### config.mk
export PLATFORM = asap7
export DESIGN_NAME = alu_internal_seq_flat
export DESIGN_NICKNAME = d
export VERILOG_FILES = /design/src/rtl/alu_internal_seq_if.sv /design/src/rtl/alu_internal_seq.sv /design/src/flat_wrapper.sv
export SDC_FILE = /design/constraint.sdc
export NUM_CORES = 1
export LEC_CHECK = 0
export ABC_AREA = 1
export BUFFER_PORTS_ARGS = -buffer_cell BUFx4_ASAP7_75t_R
export CAP_MARGIN = 10
export CORE_MARGIN = 1
export CORE_UTILIZATION = 60
export CORNER = TC
export DETAILED_ROUTE_END_ITERATION = 16
export PLACE_DENSITY = 0.92
export SYNTH_ARGS = -nofsm -noshare
export SYNTH_HDL_FRONTEND = slang
export SYNTH_SLANG_ARGS = --single-unit
### constraint.sdc
# times in ps, capacitances in fF
create_clock -name clk -period 402 [get_ports clk]
set_input_delay 60.3 -clock clk [delete_from_list [all_inputs] [get_ports clk]]
set_output_delay 60.3 -clock clk [all_outputs]
set_load 0.5 [all_outputs]
### src/rtl/alu_internal_seq_if.sv
// ============================================================================
// Module   : alu_internal_seq_if
// Brief    : Request/control bundle between instruction decoder and sequencer
// Revision : 1.0
// ============================================================================
`default_nettype none

interface alu_internal_seq_if #(
    parameter int CNT_W = 4
);
    logic             start;
    logic [1:0]       op;
    logic             addr_calc;
    logic [CNT_W-1:0] count;
    logic             stall;
    logic             internal_mov;
    logic             address_mode;
    logic             internal_inc_dec;
    logic             internal_dec;
    logic             busy;
    logic             done;
    logic [CNT_W-1:0] remain;

    modport master (
        output start, op, addr_calc, count, stall,
        input  internal_mov, address_mode, internal_inc_dec, internal_dec,
               busy, done, remain
    );

    modport slave (
        input  start, op, addr_calc, count, stall,
        output internal_mov, address_mode, internal_inc_dec, internal_dec,
               busy, done, remain
    );
endinterface

`default_nettype wire

### src/rtl/alu_internal_seq.sv
// ============================================================================
// Module   : alu_internal_seq
// Brief    : Sequencer producing registered active-low ALU internal-op controls
// Revision : 1.0
// ============================================================================
`default_nettype none

module alu_internal_seq #(
    parameter int CNT_W = 4
) (
    input  wire logic          clk,
    input  wire logic          rst_n,
    alu_internal_seq_if.slave  bus
);

    typedef enum logic [1:0] {
        ST_IDLE = 2'd0,
        ST_ADDR = 2'd1,
        ST_EXEC = 2'd2,
        ST_FIN  = 2'd3
    } state_t;

    localparam logic [1:0]       c_OP_MOV  = 2'b00;
    localparam logic [1:0]       c_OP_INC  = 2'b01;
    localparam logic [1:0]       c_OP_DEC  = 2'b10;
    localparam logic [1:0]       c_OP_NONE = 2'b11;
    localparam logic [CNT_W-1:0] c_ONE     = {{(CNT_W-1){1'b0}}, 1'b1};
    localparam logic [CNT_W-1:0] c_ZERO    = '0;

    state_t           r_state;
    state_t           w_state_next;
    logic [1:0]       r_op;
    logic [1:0]       w_op_next;
    logic [CNT_W-1:0] r_count;
    logic [CNT_W-1:0] w_count_next;
    logic [CNT_W-1:0] r_remain;
    logic [CNT_W-1:0] w_remain_next;

    logic r_mov, r_addr_mode, r_inc_dec, r_dec, r_busy, r_done;
    logic w_mov, w_addr_mode, w_inc_dec, w_dec, w_busy, w_done;

    always_ff @(posedge clk or negedge rst_n) begin
        if (!rst_n) begin
            r_state     <= ST_IDLE;
            r_op        <= c_OP_MOV;
            r_count     <= c_ZERO;
            r_remain    <= c_ZERO;
            r_mov       <= 1'b1;
            r_addr_mode <= 1'b1;
            r_inc_dec   <= 1'b1;
            r_dec       <= 1'b1;
            r_busy      <= 1'b0;
            r_done      <= 1'b0;
        end else begin
            r_state     <= w_state_next;
            r_op        <= w_op_next;
            r_count     <= w_count_next;
            r_remain    <= w_remain_next;
            r_mov       <= w_mov;
            r_addr_mode <= w_addr_mode;
            r_inc_dec   <= w_inc_dec;
            r_dec       <= w_dec;
            r_busy      <= w_busy;
            r_done      <= w_done;
        end
    end

    // A stall leaves next == current, so the decoded outputs below also hold.
    always_comb begin
        w_state_next  = r_state;
        w_op_next     = r_op;
        w_count_next  = r_count;
        w_remain_next = r_remain;
        case (r_state)
            ST_IDLE: begin
                if (bus.start) begin
                    w_op_next    = bus.op;
                    w_count_next = ((bus.op == c_OP_MOV) || (bus.count == c_ZERO))
                                   ? c_ONE : bus.count;
                    if (bus.addr_calc) begin
                        w_state_next = ST_ADDR;
                    end else if (bus.op == c_OP_NONE) begin
                        w_state_next = ST_FIN;
                    end else begin
                        w_state_next  = ST_EXEC;
                        w_remain_next = w_count_next;
                    end
                end
            end
            ST_ADDR: begin
                if (!bus.stall) begin
                    if (r_op == c_OP_NONE) begin
                        w_state_next = ST_FIN;
                    end else begin
                        w_state_next  = ST_EXEC;
                        w_remain_next = r_count;
                    end
                end
            end
            ST_EXEC: begin
                if (!bus.stall) begin
                    if (r_remain <= c_ONE) begin
                        w_state_next  = ST_FIN;
                        w_remain_next = c_ZERO;
                    end else begin
                        w_remain_next = r_remain - c_ONE;
                    end
                end
            end
            ST_FIN: begin
                if (!bus.stall) begin
                    w_state_next = ST_IDLE;
                end
            end
            default: begin
                w_state_next  = ST_IDLE;
                w_remain_next = c_ZERO;
            end
        endcase
    end

    always_comb begin
        w_mov       = 1'b1;
        w_addr_mode = 1'b1;
        w_inc_dec   = 1'b1;
        w_dec       = 1'b1;
        w_busy      = (w_state_next != ST_IDLE);
        w_done      = (w_state_next == ST_FIN);
        if (w_state_next == ST_ADDR) begin
            w_addr_mode = 1'b0;
        end
        if (w_state_next == ST_EXEC) begin
            w_mov     = 1'b0;
            w_inc_dec = !((w_op_next == c_OP_INC) || (w_op_next == c_OP_DEC));
            w_dec     = !(w_op_next == c_OP_DEC);
        end
    end

    assign bus.internal_mov     = r_mov;
    assign bus.address_mode     = r_addr_mode;
    assign bus.internal_inc_dec = r_inc_dec;
    assign bus.internal_dec     = r_dec;
    assign bus.busy             = r_busy;
    assign bus.done             = r_done;
    assign bus.remain           = r_remain;

endmodule

`default_nettype wire

### src/flat_wrapper.sv
// flat-port wrapper written by rule: the top's interface ports become plain ports
module alu_internal_seq_flat 
#(
    parameter int CNT_W = 4
)
  (clk, rst_n, bus_start, bus_op, bus_addr_calc, bus_count, bus_stall, bus_internal_mov, bus_address_mode, bus_internal_inc_dec, bus_internal_dec, bus_busy, bus_done, bus_remain);
  alu_internal_seq_if #(.CNT_W(CNT_W)) bus_i ();
  input  wire logic clk;
  input  wire logic rst_n;
  input wire logic [$bits(bus_i.start)-1:0] bus_start;
  input wire logic [$bits(bus_i.op)-1:0] bus_op;
  input wire logic [$bits(bus_i.addr_calc)-1:0] bus_addr_calc;
  input wire logic [$bits(bus_i.count)-1:0] bus_count;
  input wire logic [$bits(bus_i.stall)-1:0] bus_stall;
  output wire logic [$bits(bus_i.internal_mov)-1:0] bus_internal_mov;
  output wire logic [$bits(bus_i.address_mode)-1:0] bus_address_mode;
  output wire logic [$bits(bus_i.internal_inc_dec)-1:0] bus_internal_inc_dec;
  output wire logic [$bits(bus_i.internal_dec)-1:0] bus_internal_dec;
  output wire logic [$bits(bus_i.busy)-1:0] bus_busy;
  output wire logic [$bits(bus_i.done)-1:0] bus_done;
  output wire logic [$bits(bus_i.remain)-1:0] bus_remain;
  assign bus_i.start = bus_start;
  assign bus_i.op = bus_op;
  assign bus_i.addr_calc = bus_addr_calc;
  assign bus_i.count = bus_count;
  assign bus_i.stall = bus_stall;
  assign bus_internal_mov = bus_i.internal_mov;
  assign bus_address_mode = bus_i.address_mode;
  assign bus_internal_inc_dec = bus_i.internal_inc_dec;
  assign bus_internal_dec = bus_i.internal_dec;
  assign bus_busy = bus_i.busy;
  assign bus_done = bus_i.done;
  assign bus_remain = bus_i.remain;
  alu_internal_seq #(.CNT_W(CNT_W)) u_core (.clk(clk), .rst_n(rst_n), .bus(bus_i));
endmodule
After elaboration in Yosys (flattened, before gate mapping)

Cells that the tools add are included.

Bitwise gates (word level): 0
Equality and inequality tests: 16
$add $sub $neg: 1
Multiply operators: 0
Order comparisons: 1
Reductions and logical operators: 11
Divide/modulo/power cells: 0
Mux-type cells: 24
Shifts and indexed selects: 0

Operator list:

| cell                                                           | number |
|---|---|
| two-way mux 4 bit                                              | 8 |
| two-way mux 2 bit                                              | 8 |
| == test 2 bit, second input constant                           | 7 |
| inequality test 2 bit, second input constant                   | 6 |
| case mux 4 bit (3 select lines)                                | 1 |
| case mux 2 bit (4 select lines)                                | 1 |
| AND reduction 7 bit                                            | 1 |
| == test 2 x 1 -> 1 bit, second input constant                  | 3 |
| two-way mux 1 bit                                              | 6 |
| less-or-equal comparator 4 x 1 -> 1 bit, second input constant | 1 |
| zero test 2 bit                                                | 2 |
| zero test 4 bit                                                | 1 |
| subtractor 4 x 1 -> 4 bit, second input constant               | 1 |
| nonzero test 3 bit                                             | 1 |
| zero test 1 bit                                                | 2 |
| logical OR 1 bit                                               | 2 |
| AND reduction 2 bit                                            | 1 |
| nonzero test 2 bit                                             | 1 |

Bits in latches: 0
Bits in read-only memories: 0
Memories: 0
Bits in writable memories: 0
Register bits: 18
Output and inout port bits: 10
Input port bits: 11

Depth between registers and ports, before layout

Gate-level depths: netlist of the first run.

Depth in word-level cells: 7
Depth in mapped cells: 8
Mapped depth without buffers: 7

Worst setup path before layout of the first run

Ideal clock, no wire load.

Kind: reg-to-reg
Start point: register u_core.r_state[1]
End point: register u_core.r_remain[0] (netlist: u_core.bus.remain[0])
Stages on the path, launching flop included: 7
Setup time: 24.4 ps
Data required time: 377.6 ps
Buffers on the path: 1
Arrival: 201.4 ps
Path slack: 176.3 ps
Path through: DFFASRHQNx1 -> BUFx12f -> NAND3x2 -> OAI21x1 -> NAND2x2 -> INVx2 -> AOI21x1

Word-level cells in the longest chain between the ends: 3
Elaborated cells between the ends (all ways): 12
Classes of those cells: eq/ne (8); mux (1); reduce/logical (3)

Ends and longest elaborated chain:

| what                                                                  | RTL line               | RTL |
|---|---|---|
| from (decl)                                                           | alu_internal_seq.sv:30 | `state_t r_state;` |
| from (signal assigned)                                                | alu_internal_seq.sv:55 | `r_state <= w_state_next;` |
| == test 2 x 1 -> 1 bit, or another cell as far along                  | alu_internal_seq.sv:74 | `case (r_state)` |
| inequality test 2 bit (no line) or nonzero test 3 bit (tied branches) | n/a                    |  |
| AND reduction 7 bit (no line)                                         | n/a                    |  |
| to (signal assigned)                                                  | alu_internal_seq.sv:47 | `r_remain <= c_ZERO;` |
| to (signal assigned)                                                  | alu_internal_seq.sv:58 | `r_remain <= w_remain_next;` |
| to (decl)                                                             | alu_internal_seq.sv:36 | `logic [CNT_W-1:0] r_remain;` |

Parallel ways exist; a longest one is shown, timed or not.
A chain may end at the register's enable or synchronous reset.

Final worst setup path of the first run

Same ends and word-level chain as after synthesis.

==> metrics.md, run 1 <==
| Metric | Value |
|---|---|
| Status | `finished, final reports clean` |
| Vias in the first global route | `1129` |
| Remaining antenna violation count after routing | `0` |
| Compound-gate portion of the synthesized area | `17.7%` |
| Peak supply drop | `8.37 mV` |
| Via count | `1134` |
| Reg2Reg Capture Point | `u_core.bus.remain[0]` |
| Max stage delay on crit path | `114 ps` |
| Final setup fails | `0` |
| RR Startpoint | `u_core.r_state[1]` |
| Nets | `182` |
| Avg Cell Area, Syn | `0.136 sq um` |
| CTS tree | `done` |
| Max_cap viols | `0` |
| Starting Density | `64.5%` |
| Clk buf depth | `2` |
| # Post-CTS Setup Buffers | `0` |
| Max-slew violations | `0` |
| Sequential area share after synthesis | `38.2%` |
| Commonest non-fill, non-tap cells in the layout | `22 x INVx1, 21 x NOR2x1, 20 x BUFx4` |
| CORE AREA | `27.7 sq um` |
| Ys Warns | `1` |
| Critical path fanouts, max | `9` |
| Minimum clock period after layout | `294 ps` |
| Worst Reg2Reg Path Length in Cells | `5` |
| Final antenna diode count | `0` |
| XOR/XNOR share of the synthesized area | `4.49%` |
| CP cell instances | `NAND3x2, OAI21x1, NAND2x2, INVx2, AOI21x1` |
| GPL Wtd Cong | `0.473` |
| RSZ-0062 raised after global routing | `false` |
| Global-route usage over all layers | `7.12%` |
| Die height | `7.46 microns` |
| CTS sink count | `18` |
| Worst Setup End Kind | `flip-flop` |
| Fin. Hold Viols | `0` |
| WP data required | `429 ps` |
| Commonest non-fill, non-tap cell in the layout | `INVx1` |
| Largest family of logic cells by synthesized area | `simple AND/OR/NAND/NOR gates` |
| I/O Pins | `21` |
| Initial DRT Pass Iterations | `3` |
| Adder-cell share of the synthesized area | `0%` |
| CP max-delay cell | `DFFASRHQNx1` |
| Top delay family on crit path | `flip-flops` |
| CP startpoint | `u_core.r_state[1]` |
| TritonCTS buffer count | `3` |
| Setup crit start kind | `flip-flop` |
| Grt ovf | `0` |
| Non-filler cells, final | `208` |
| Avg WL per Cell | `1.42 microns` |
| Clk root buf | `BUFx2` |
| Register bit total from synthesis | `18` |
| Final period utilization | `73.1%` |
| DRT iter0 DRCs | `20` |
| # resized after CTS | `0` |
| Hold Crit Class | `input port to asynchronous set/reset pin` |
| F_max | `3400 MHz` |
| Cell Pwr Density | `16700 mW/mm^2` |
| Die X | `7.46 microns` |
| Post-Syn Area | `17.9 sq um` |
| Worst-path clk slew | `33 ps` |
| Detailed-route wire length | `296 microns` |
| R2R setup slack | `108 ps` |
| Cts hold-fix bufs | `0` |
| Clock Skew | `4.34 ps` |
| CTS HTree Levels | `1` |
| Mapped Cells | `131` |
| Dpl cells | `204` |
| Setup TNS Final | `0 ps` |
| Buf/Inv on CP | `1` |
| Number of distinct library cells after synthesis | `23` |
| DRC violations left | `0` |
| Port bufs | `20` |
| Share of layout cells above drive strength 1 | `26.5%` |
| Via-per-instance ratio | `5.45` |
| Post-synthesis simple-gate area fraction | `29.2%` |
| Power Total | `0.000362 W` |
| Kind of critical path | `flip-flop to flip-flop` |
| Leak | `14.0 nW` |
| Area Overhead vs Synth | `21.0%` |
| CP arrival | `321 ps` |
| Relative slew margins | `60.8%` |
| Worst-Skew Late Latency | `45 ps` |
| Post-detail-place hpwl | `258 microns` |
| First-pass GRT wire length | `528 microns` |
| Worst Tran Pin Value | `126 ps` |
| Pin count of the biggest net entering global routing | `19` |
| Die area | `55.6 sq um` |
| Rows | `19` |
-- registers in the layout, indices dropped and copies added (netlist names) --
signal	count
u_core.bus.remain	4
u_core.bus.busy	1
u_core.r_count	4
u_core.bus.address_mode	1
u_core.bus.internal_inc_dec	1
u_core.bus.internal_mov	1
u_core.r_state	2
u_core.bus.internal_dec	1
u_core.r_op	2
u_core.bus.done	1
-- worst reg2reg max path, stage delays in order, from the launching register on --
cell         delay [ps]
DFFASRHQNx1         114
NAND3x2              63
OAI21x1              39
NAND2x2              30
INVx2                16
AOI21x1              14
-- layer usage --
layer  GRT usage (%)  vias up  routed length, microns
M1                 -      456                       -
M2              15.0      615                     100
M3              15.6       53                     163
M4              1.96       10                      22
M5              1.85        0                       9
M6                 0        0                       0
M7                 0        -                       0
-- worst max path at each step --
stage | end | slack, ps | cells past startpoint
5_1_grt | u_core.bus.remain[0] | 100 | 5
6_report | u_core.bus.remain[0] | 108 | 5
3_5_place_dp | u_core.bus.remain[0] | 113 | 5
4_1_cts | u_core.bus.remain[0] | 111 | 5
3_3_place_gp | u_core.bus.remain[0] | 125 | 5
2_1_floorplan | u_core.bus.remain[0] | 176 | 6
-- where the power goes --
part           internal, W   total, W  switching, W
Sequential       0.0000878   0.000115     0.0000271
Clock            0.0000160  0.0000325     0.0000164
Combinational    0.0000935   0.000215      0.000121
Total             0.000197   0.000362      0.000165
-- stage by stage --
stage               hold WS [ps]  worst slack, ps  utilization, %  instance area [sq um]
finish                      14.7              108            78.1                   21.6
global route                14.2             99.8            78.1                   21.6
CTS                         15.7              111            78.1                   21.6
detailed placement          57.9              113            76.7                   21.2
global placement            57.2              125            76.7                   21.2
floorplan                   33.6              176               -                   18.6
-- cell families after synthesis --
kind of cell	Yosys count
xor gates and xnor gates	5
other	1
AOI/OAI and AO/OA	28
and+or+nand+nor	50
buffers and inverters	29
DFF	18
-- final cells by class --
type | instances | area [sq um]
fill | 143 | 6.07
clock buffer | 4 | 0.394
multi-input combinational | 83 | 9.19
inverter | 27 | 1.30
tie | 18 | 0.787
tap | 38 | 1.11
timing repair buffer | 20 | 2.04
sequential | 18 | 6.82
-- cells in the mapped netlist --
cell type	number	area (sq um)
NOR3x1	2	0.321
XOR2x2	3	0.481
NOR2x1	21	1.84
OAI21x1	16	1.87
AOI21x1	8	0.933
NOR2x2	2	0.292
INVx4	1	0.0875
NAND2x1	13	1.14
INVx3	1	0.0729
AND2x2	1	0.0875
AO21x1	3	0.262
NAND2x2	2	0.292
XNOR2x2	2	0.321
OA21x2	1	0.102
INVx1	22	0.962
OR2x2	2	0.175
TIEHIx1	1	0.0437
BUFx12f	2	0.525
INVx2	3	0.175
DFFASRHQNx1	18	6.82
NAND3x2	2	0.583
OR3x1	4	0.350
AND2x4	1	0.146
No activity file was read; power rests on OpenSTA's default activity.
==> run 2: changes to the inputs <==
Settings changed: CORE_UTILIZATION 60 to 57, PLACE_DENSITY 0.92 to 0.88.
Clock period 402 ps to 280 ps, I/O delays scaled along.
==> run 2 against run 1 <==
Final cell count is 2.4% higher. Cell area increased by 1.4%. Register-to-register slack worse by 72 ps. Die area increased by 3.8%. Setup slack worse by 72 ps. Clock-buffer cell count is the same. Largest cell class unchanged. Highest routed layer unchanged.
==> metrics.md, run 2 (synthesis results as in run 1) <==
| Metric | Value |
|---|---|
| Status | `finished, final reports clean (unchanged)` |
| Rows | `20 (was 19)` |
| Pre-CTS setup slack | `39.1 ps (was 113 ps)` |
| Die area | `57.7 sq um (was 55.6 sq um)` |
| Share of layout cells above drive strength 1 | `27.7% (was 26.5%)` |
| Worst Setup End Kind | `flip-flop (unchanged)` |
| Clock Skew | `3.36 ps (was 4.34 ps)` |
| Power Total | `0.000521 W (was 0.000362 W)` |
| Max_cap viols | `0 (unchanged)` |
| DRT iter0 DRCs | `16 (was 20)` |
| Fillers | `174 (was 143)` |
| Final antenna diode count | `0 (unchanged)` |
| I/O Pins | `21 (unchanged)` |
| Avg WL per Cell | `1.26 microns (was 1.42 microns)` |
| Final core occ | `73.1% (was 78.1%)` |
| Setup crit start kind | `flip-flop (unchanged)` |
| Vias in the first global route | `1140 (was 1129)` |
| Clk root buf | `BUFx2 (unchanged)` |
| Starting Density | `59.5% (was 64.5%)` |
| Reg2Reg Capture Point | `u_core.bus.remain[0] (unchanged)` |
| Global-route usage over all layers | `6.42% (was 7.12%)` |
| # resized after CTS | `0 (unchanged)` |
| Fin. Hold Viols | `0 (unchanged)` |
| CP cell instances | `BUFx3, NAND3x2, OAI21x1, NAND2x2, INVx2, AOI21x1 (was NAND3x2, OAI21x1, NAND2x2, INVx2, AOI21x1)` |
| Kind of critical path | `flip-flop to flip-flop (unchanged)` |
| Via-per-instance ratio | `5.50 (was 5.45)` |
| CP startpoint | `u_core.r_state[1] (unchanged)` |
| Final worst slack | `36.1 ps (was 108 ps)` |
| Worst Reg2Reg Path Length in Cells | `6 (was 5)` |
| Pin count of the biggest net entering global routing | `19 (unchanged)` |
| RR Startpoint | `u_core.r_state[1] (unchanged)` |
| Clk buf depth | `2 (unchanged)` |
| Non-filler cells, final | `213 (was 208)` |
| Area Overhead vs Synth | `22.8% (was 21.0%)` |
| Die height | `7.60 microns (was 7.46 microns)` |
| Max-slew violations | `0 (unchanged)` |
| Relative slew margins | `83.1% (was 60.8%)` |
| Max stage delay on crit path | `60 ps (was 114 ps)` |
| RSZ-0062 raised after global routing | `false (unchanged)` |
| Worst-Skew Late Latency | `45 ps (about the same)` |
| Minimum clock period after layout | `244 ps (was 294 ps)` |
| Via count | `1172 (was 1134)` |
| Post-detail-place hpwl | `232 microns (was 258 microns)` |
| CORE AREA | `30.0 sq um (was 27.7 sq um)` |
| Commonest non-fill, non-tap cells in the layout | `22 x INVx1, 21 x NOR2x1, 20 x BUFx4 (unchanged)` |
| WP data required | `308 ps (was 429 ps)` |
| Commonest non-fill, non-tap cell in the layout | `INVx1 (unchanged)` |
| Cell Pwr Density | `23800 mW/mm^2 (was 16700 mW/mm^2)` |
| TritonCTS buffer count | `3 (unchanged)` |
| Initial DRT Pass Iterations | `2 (was 3)` |
| Detailed-route wire length | `268 microns (was 296 microns)` |
| Critical path fanouts, max | `9 (unchanged)` |
| GPL Wtd Cong | `0.479 (was 0.473)` |
| CP max-delay cell | `DFFASRHQNx1 (unchanged)` |
| Remaining antenna violation count after routing | `0 (unchanged)` |
| Die X | `7.60 microns (was 7.46 microns)` |
| Leak | `14.2 nW (was 14.0 nW)` |
| Final setup fails | `0 (unchanged)` |
| Peak supply drop | `12.7 mV (was 8.37 mV)` |
| CP arrival | `272 ps (was 321 ps)` |
| R2R setup slack | `36 ps (was 108 ps)` |
| Worst Tran Pin Value | `54.0 ps (was 126 ps)` |
| Setup TNS Final | `0 ps (unchanged)` |
| CTS HTree Levels | `1 (unchanged)` |
| CTS tree | `done (unchanged)` |
| Hold Crit Class | `input port to asynchronous set/reset pin (unchanged)` |
| First-pass GRT wire length | `476 microns (was 528 microns)` |
| Port bufs | `20 (unchanged)` |
| Worst-path clk slew | `31 ps (was 33 ps)` |
| F_max | `4100 MHz (was 3400 MHz)` |
| Final period utilization | `87.1% (was 73.1%)` |
| DRC violations left | `0 (unchanged)` |
| CTS sink count | `18 (unchanged)` |
| Dpl cells | `208 (was 204)` |
| Grt ovf | `0 (unchanged)` |
| Nets | `185 (was 182)` |
## run 2: changes by cell type in the layout (fill, tap and decap cells not counted), sizes merged
cell / previous run / this run
BUF: 24 / 27
## run 2: worst max-delay path by stage
stage	to	depth (start not counted)	slack [ps]
floorplan	u_core.bus.remain[0]	6	54
global placement	u_core.bus.remain[0]	6	45
detailed placement	u_core.bus.remain[0]	6	39
CTS	u_core.bus.remain[0]	6	38
global route	u_core.bus.remain[0]	6	26
finish	u_core.bus.remain[0]	6	36
## run 2: layout make-up
cell class | count | area [sq um] | area share, %
repair buffers | 23 | 2.29 | 10.4
inverters | 27 | 1.30 | 5.91
multi-input cells | 83 | 9.19 | 41.9
tie cells | 18 | 0.787 | 3.59
clock buffers | 4 | 0.394 | 1.79
well taps | 40 | 1.17 | 5.32
flip-flops and latches | 18 | 6.82 | 31.1
## run 2: routing by layer
| metal | routed length, microns | vias to the layer above | part of all wire, % | global-route usage [%] |
|---|---|---|---|---|
| M1 | - | 462 | - | - |
| M2 | 96 | 651 | 36 | 12.7 |
| M3 | 142 | 45 | 53 | 13.7 |
| M4 | 15 | 14 | 5.6 | 1.43 |
| M5 | 14 | 0 | 5.2 | 3.57 |
| M6 | 0 | 0 | 0 | 0 |
| M7 | 0 | - | 0 | 0 |
## run 2: critical path: cells and delay by family, from the launching register on
kind | cells | cell delay [ps]
AO/OA/AOI/OAI | 2 | 47
AND/OR/NAND/NOR | 2 | 68
buffers and inverters | 2 | 48
flip-flops | 1 | 60
## run 2: what timing repair did
item                                   CTS  global route
hold buffers                             1             0
setup buffers                            0             0
endpoints found under the hold margin   14             0
## run 2: report_power, final
part	switching, W	leakage (nW)	internal (W)
clock network	0.0000234	0.443	0.0000230
registers	0.0000194	3.20	0.000126
logic	0.000191	10.6	0.000138
total	0.000234	14.2	0.000287
## run 2: per-stage QoR
step	area, sq um	hold WS, ps
2_1_floorplan	18.6	15.3
3_3_place_gp	21.5	51.6
3_5_place_dp	21.5	51.7
4_1_cts	21.9	11.0
5_1_grt	21.9	11.1
6_report	21.9	12.2
==> run 3: changes to the inputs <==
Settings changed: CORE_MARGIN 1 to 0.75, TNS_END_PERCENT set to 30.
==> run 3 against run 2 <==
Hold slack lost 2.0 ps. Register-to-register slack is essentially flat. Clock-buffer cell count is the same. Die area shrank 13%. Fmax shrank 0.47%. Sequential share of layout area is the same. Critical endpoint is now u_core.bus.remain[1].
==> metrics.md, run 3 (synthesis results as in run 1) <==
| Metric | Value |
|---|---|
| Status | `finished, final reports clean (unchanged)` |
| GPL Wtd Cong | `0.469 (was 0.479)` |
| Share of layout cells above drive strength 1 | `27.7% (unchanged)` |
| Max_cap viols | `0 (unchanged)` |
| Max stage delay on crit path | `62 ps (was 60 ps)` |
| F_max | `4080 MHz (was 4100 MHz)` |
| Setup TNS Final | `0 ps (unchanged)` |
| Die area | `50.4 sq um (was 57.7 sq um)` |
| Worst-path clk slew | `32 ps (was 31 ps)` |
| Grt M3 use | `16.7% (was 13.7%)` |
| Worst-Skew Late Latency | `45 ps (about the same)` |
| Clock Skew | `3.62 ps (was 3.36 ps)` |
| CTS HTree Levels | `1 (unchanged)` |
| Final antenna diode count | `0 (unchanged)` |
| Hold Crit Class | `input port to asynchronous set/reset pin (unchanged)` |
| Kind of critical path | `flip-flop to flip-flop (unchanged)` |
| Vias in the first global route | `1209 (was 1140)` |
| Power Total | `0.000522 W (was 0.000521 W)` |
| DRT iter0 DRCs | `1 (was 16)` |
| CP arrival | `273 ps (was 272 ps)` |
| Commonest non-fill, non-tap cells in the layout | `22 x INVx1, 21 x NOR2x1, 20 x BUFx4 (unchanged)` |
| CTS sink count | `18 (unchanged)` |
| Worst Reg2Reg Path Length in Cells | `6 (unchanged)` |
| Peak supply drop | `11.6 mV (was 12.7 mV)` |
| Dpl cells | `208 (unchanged)` |
| CP cell instances | `BUFx3, NAND3x2, OAI21x1, NAND2x2, INVx2, AOI21x1 (unchanged)` |
| Starting Density | `59.5% (unchanged)` |
| DRC violations left | `0 (unchanged)` |
| I/O Pins | `21 (unchanged)` |
| Max-slew violations | `0 (unchanged)` |
| Global-route layer with the greatest usage | `M3 (unchanged)` |
| M2 Use GR | `16.0% (was 12.7%)` |
| Commonest non-fill, non-tap cell in the layout | `INVx1 (unchanged)` |
| Minimum clock period after layout | `245 ps (was 244 ps)` |
| Rows | `20 (unchanged)` |
| Global-route usage over all layers | `7.64% (was 6.42%)` |
| Placed inst area | `21.5 sq um (unchanged)` |
| Detailed-route wire length | `267 microns (was 268 microns)` |
| Buf/Inv on CP | `2 (unchanged)` |
| CP max-delay cell | `DFFASRHQNx1 (unchanged)` |
| Port bufs | `20 (unchanged)` |
| Final core occ | `73.1% (unchanged)` |
| Relative slew margins | `82.7% (was 83.1%)` |
| Pin count of the biggest net entering global routing | `19 (unchanged)` |
| Clk buf depth | `2 (unchanged)` |
| Fin. Hold Viols | `0 (unchanged)` |
| Die X | `7.10 microns (was 7.60 microns)` |
| RSZ-0062 raised after global routing | `false (unchanged)` |
| Initial DRT Pass Iterations | `2 (unchanged)` |
| WP data required | `308 ps (about the same)` |
| Nets | `185 (unchanged)` |
| Clk root buf | `BUFx2 (unchanged)` |
| Post-detail-place hpwl | `231 microns (was 232 microns)` |
| Leak | `14.2 nW (unchanged)` |
| Final period utilization | `87.5% (was 87.1%)` |
| Die height | `7.10 microns (was 7.60 microns)` |
| TritonCTS buffer count | `3 (unchanged)` |
| Avg WL per Cell | `1.25 microns (was 1.26 microns)` |
| CTS tree | `done (unchanged)` |
| Area Overhead vs Synth | `22.8% (unchanged)` |
| R2R setup slack | `35 ps (was 36 ps)` |
| Worst Setup End Kind | `flip-flop (unchanged)` |
| Reg2Reg Capture Point | `u_core.bus.remain[1] (was u_core.bus.remain[0])` |
| Via count | `1170 (was 1172)` |
| Remaining antenna violation count after routing | `0 (unchanged)` |
| Via-per-instance ratio | `5.49 (was 5.50)` |
| CORE AREA | `30.0 sq um (unchanged)` |
| Grt ovf | `0 (unchanged)` |
| Worst Tran Pin Value | `55.5 ps (was 54.0 ps)` |
| # Post-CTS Setup Buffers | `0 (unchanged)` |
| Critical path fanouts, max | `9 (unchanged)` |
| Setup crit start kind | `flip-flop (unchanged)` |
| Cell Pwr Density | `23800 mW/mm^2 (about the same)` |
| Fillers | `155 (was 174)` |
| M4 GRT Util | `1.85% (was 1.43%)` |
| Non-filler cells, final | `213 (unchanged)` |
| Fin area | `21.9 sq um (unchanged)` |
| Final setup fails | `0 (unchanged)` |
| Top delay family on crit path | `simple AND/OR/NAND/NOR gates (unchanged)` |
| First-pass GRT wire length | `491 microns (was 476 microns)` |
| RR Startpoint | `u_core.r_state[1] (unchanged)` |
==> run 3: cell counts in the layout (fill, tap and decap cells not counted) <==
Identical to the previous run, type by type.
==> run 3: how the worst max path moves through the flow <==
stage / from / to / slack, ps / cells past startpoint
after floorplan: u_core.r_state[1] / u_core.bus.remain[0] / 54 / 6
after global placement: u_core.r_state[1] / u_core.bus.remain[0] / 45 / 6
after detailed placement: u_core.r_state[1] / u_core.bus.remain[1] / 37 / 6
after CTS: u_core.r_state[1] / u_core.bus.remain[1] / 37 / 6
after global routing: u_core.r_state[1] / u_core.bus.remain[1] / 27 / 6
final: u_core.r_state[1] / u_core.bus.remain[1] / 35 / 6
==> run 3: timing repair <==
action                    CTS  global route
hold buffers                1             0
resized for setup           0             0
hold endpoints to repair   14             0
==> run 3: stage by stage <==
stage / worst slack, ps / hold WS [ps]
6_report: 34.9 / 10.2
5_1_grt: 26.9 / 9.18
4_1_cts: 36.6 / 11.8
3_5_place_dp: 37.4 / 52.1
3_3_place_gp: 44.9 / 51.5
2_1_floorplan: 54.3 / 15.3
==> run 3: cell type report <==
class | instances | area [sq um] | share of cell area (%)
inverters | 27 | 1.30 | 5.91
clock buffers | 4 | 0.394 | 1.79
repair buffers | 23 | 2.29 | 10.4
flip-flops and latches | 18 | 6.82 | 31.1
multi-input cells | 83 | 9.19 | 41.9
tie cells | 18 | 0.787 | 3.59
well taps | 40 | 1.17 | 5.32
==> run 3: routing by layer <==
| metal | vias to the layer above | wire length [microns] | part of all wire (%) |
|---|---|---|---|
| M1 | 462 | - | - |
| M4 | 14 | 21 | 7.9 |
| M5 | 0 | 9 | 3.4 |
| M7 | - | 0 | 0 |
| M3 | 70 | 149 | 56 |
| M2 | 624 | 86 | 32 |
| M6 | 0 | 0 | 0 |
==> run 3: report_power, final <==
part	leakage [nW]	internal (W)	total, W	switching [W]
clock	0.443	0.0000230	0.0000470	0.0000240
combinational	10.6	0.000138	0.000329	0.000191
sequential	3.20	0.000126	0.000145	0.0000195
total	14.2	0.000287	0.000522	0.000234
==> run 3: worst register-to-register path, stage delays in order, from the launching register on <==
cell	delay (ps)
DFFASRHQNx1	62
BUFx3	35
NAND3x2	41
OAI21x1	35
NAND2x2	29
INVx2	14
AOI21x1	13
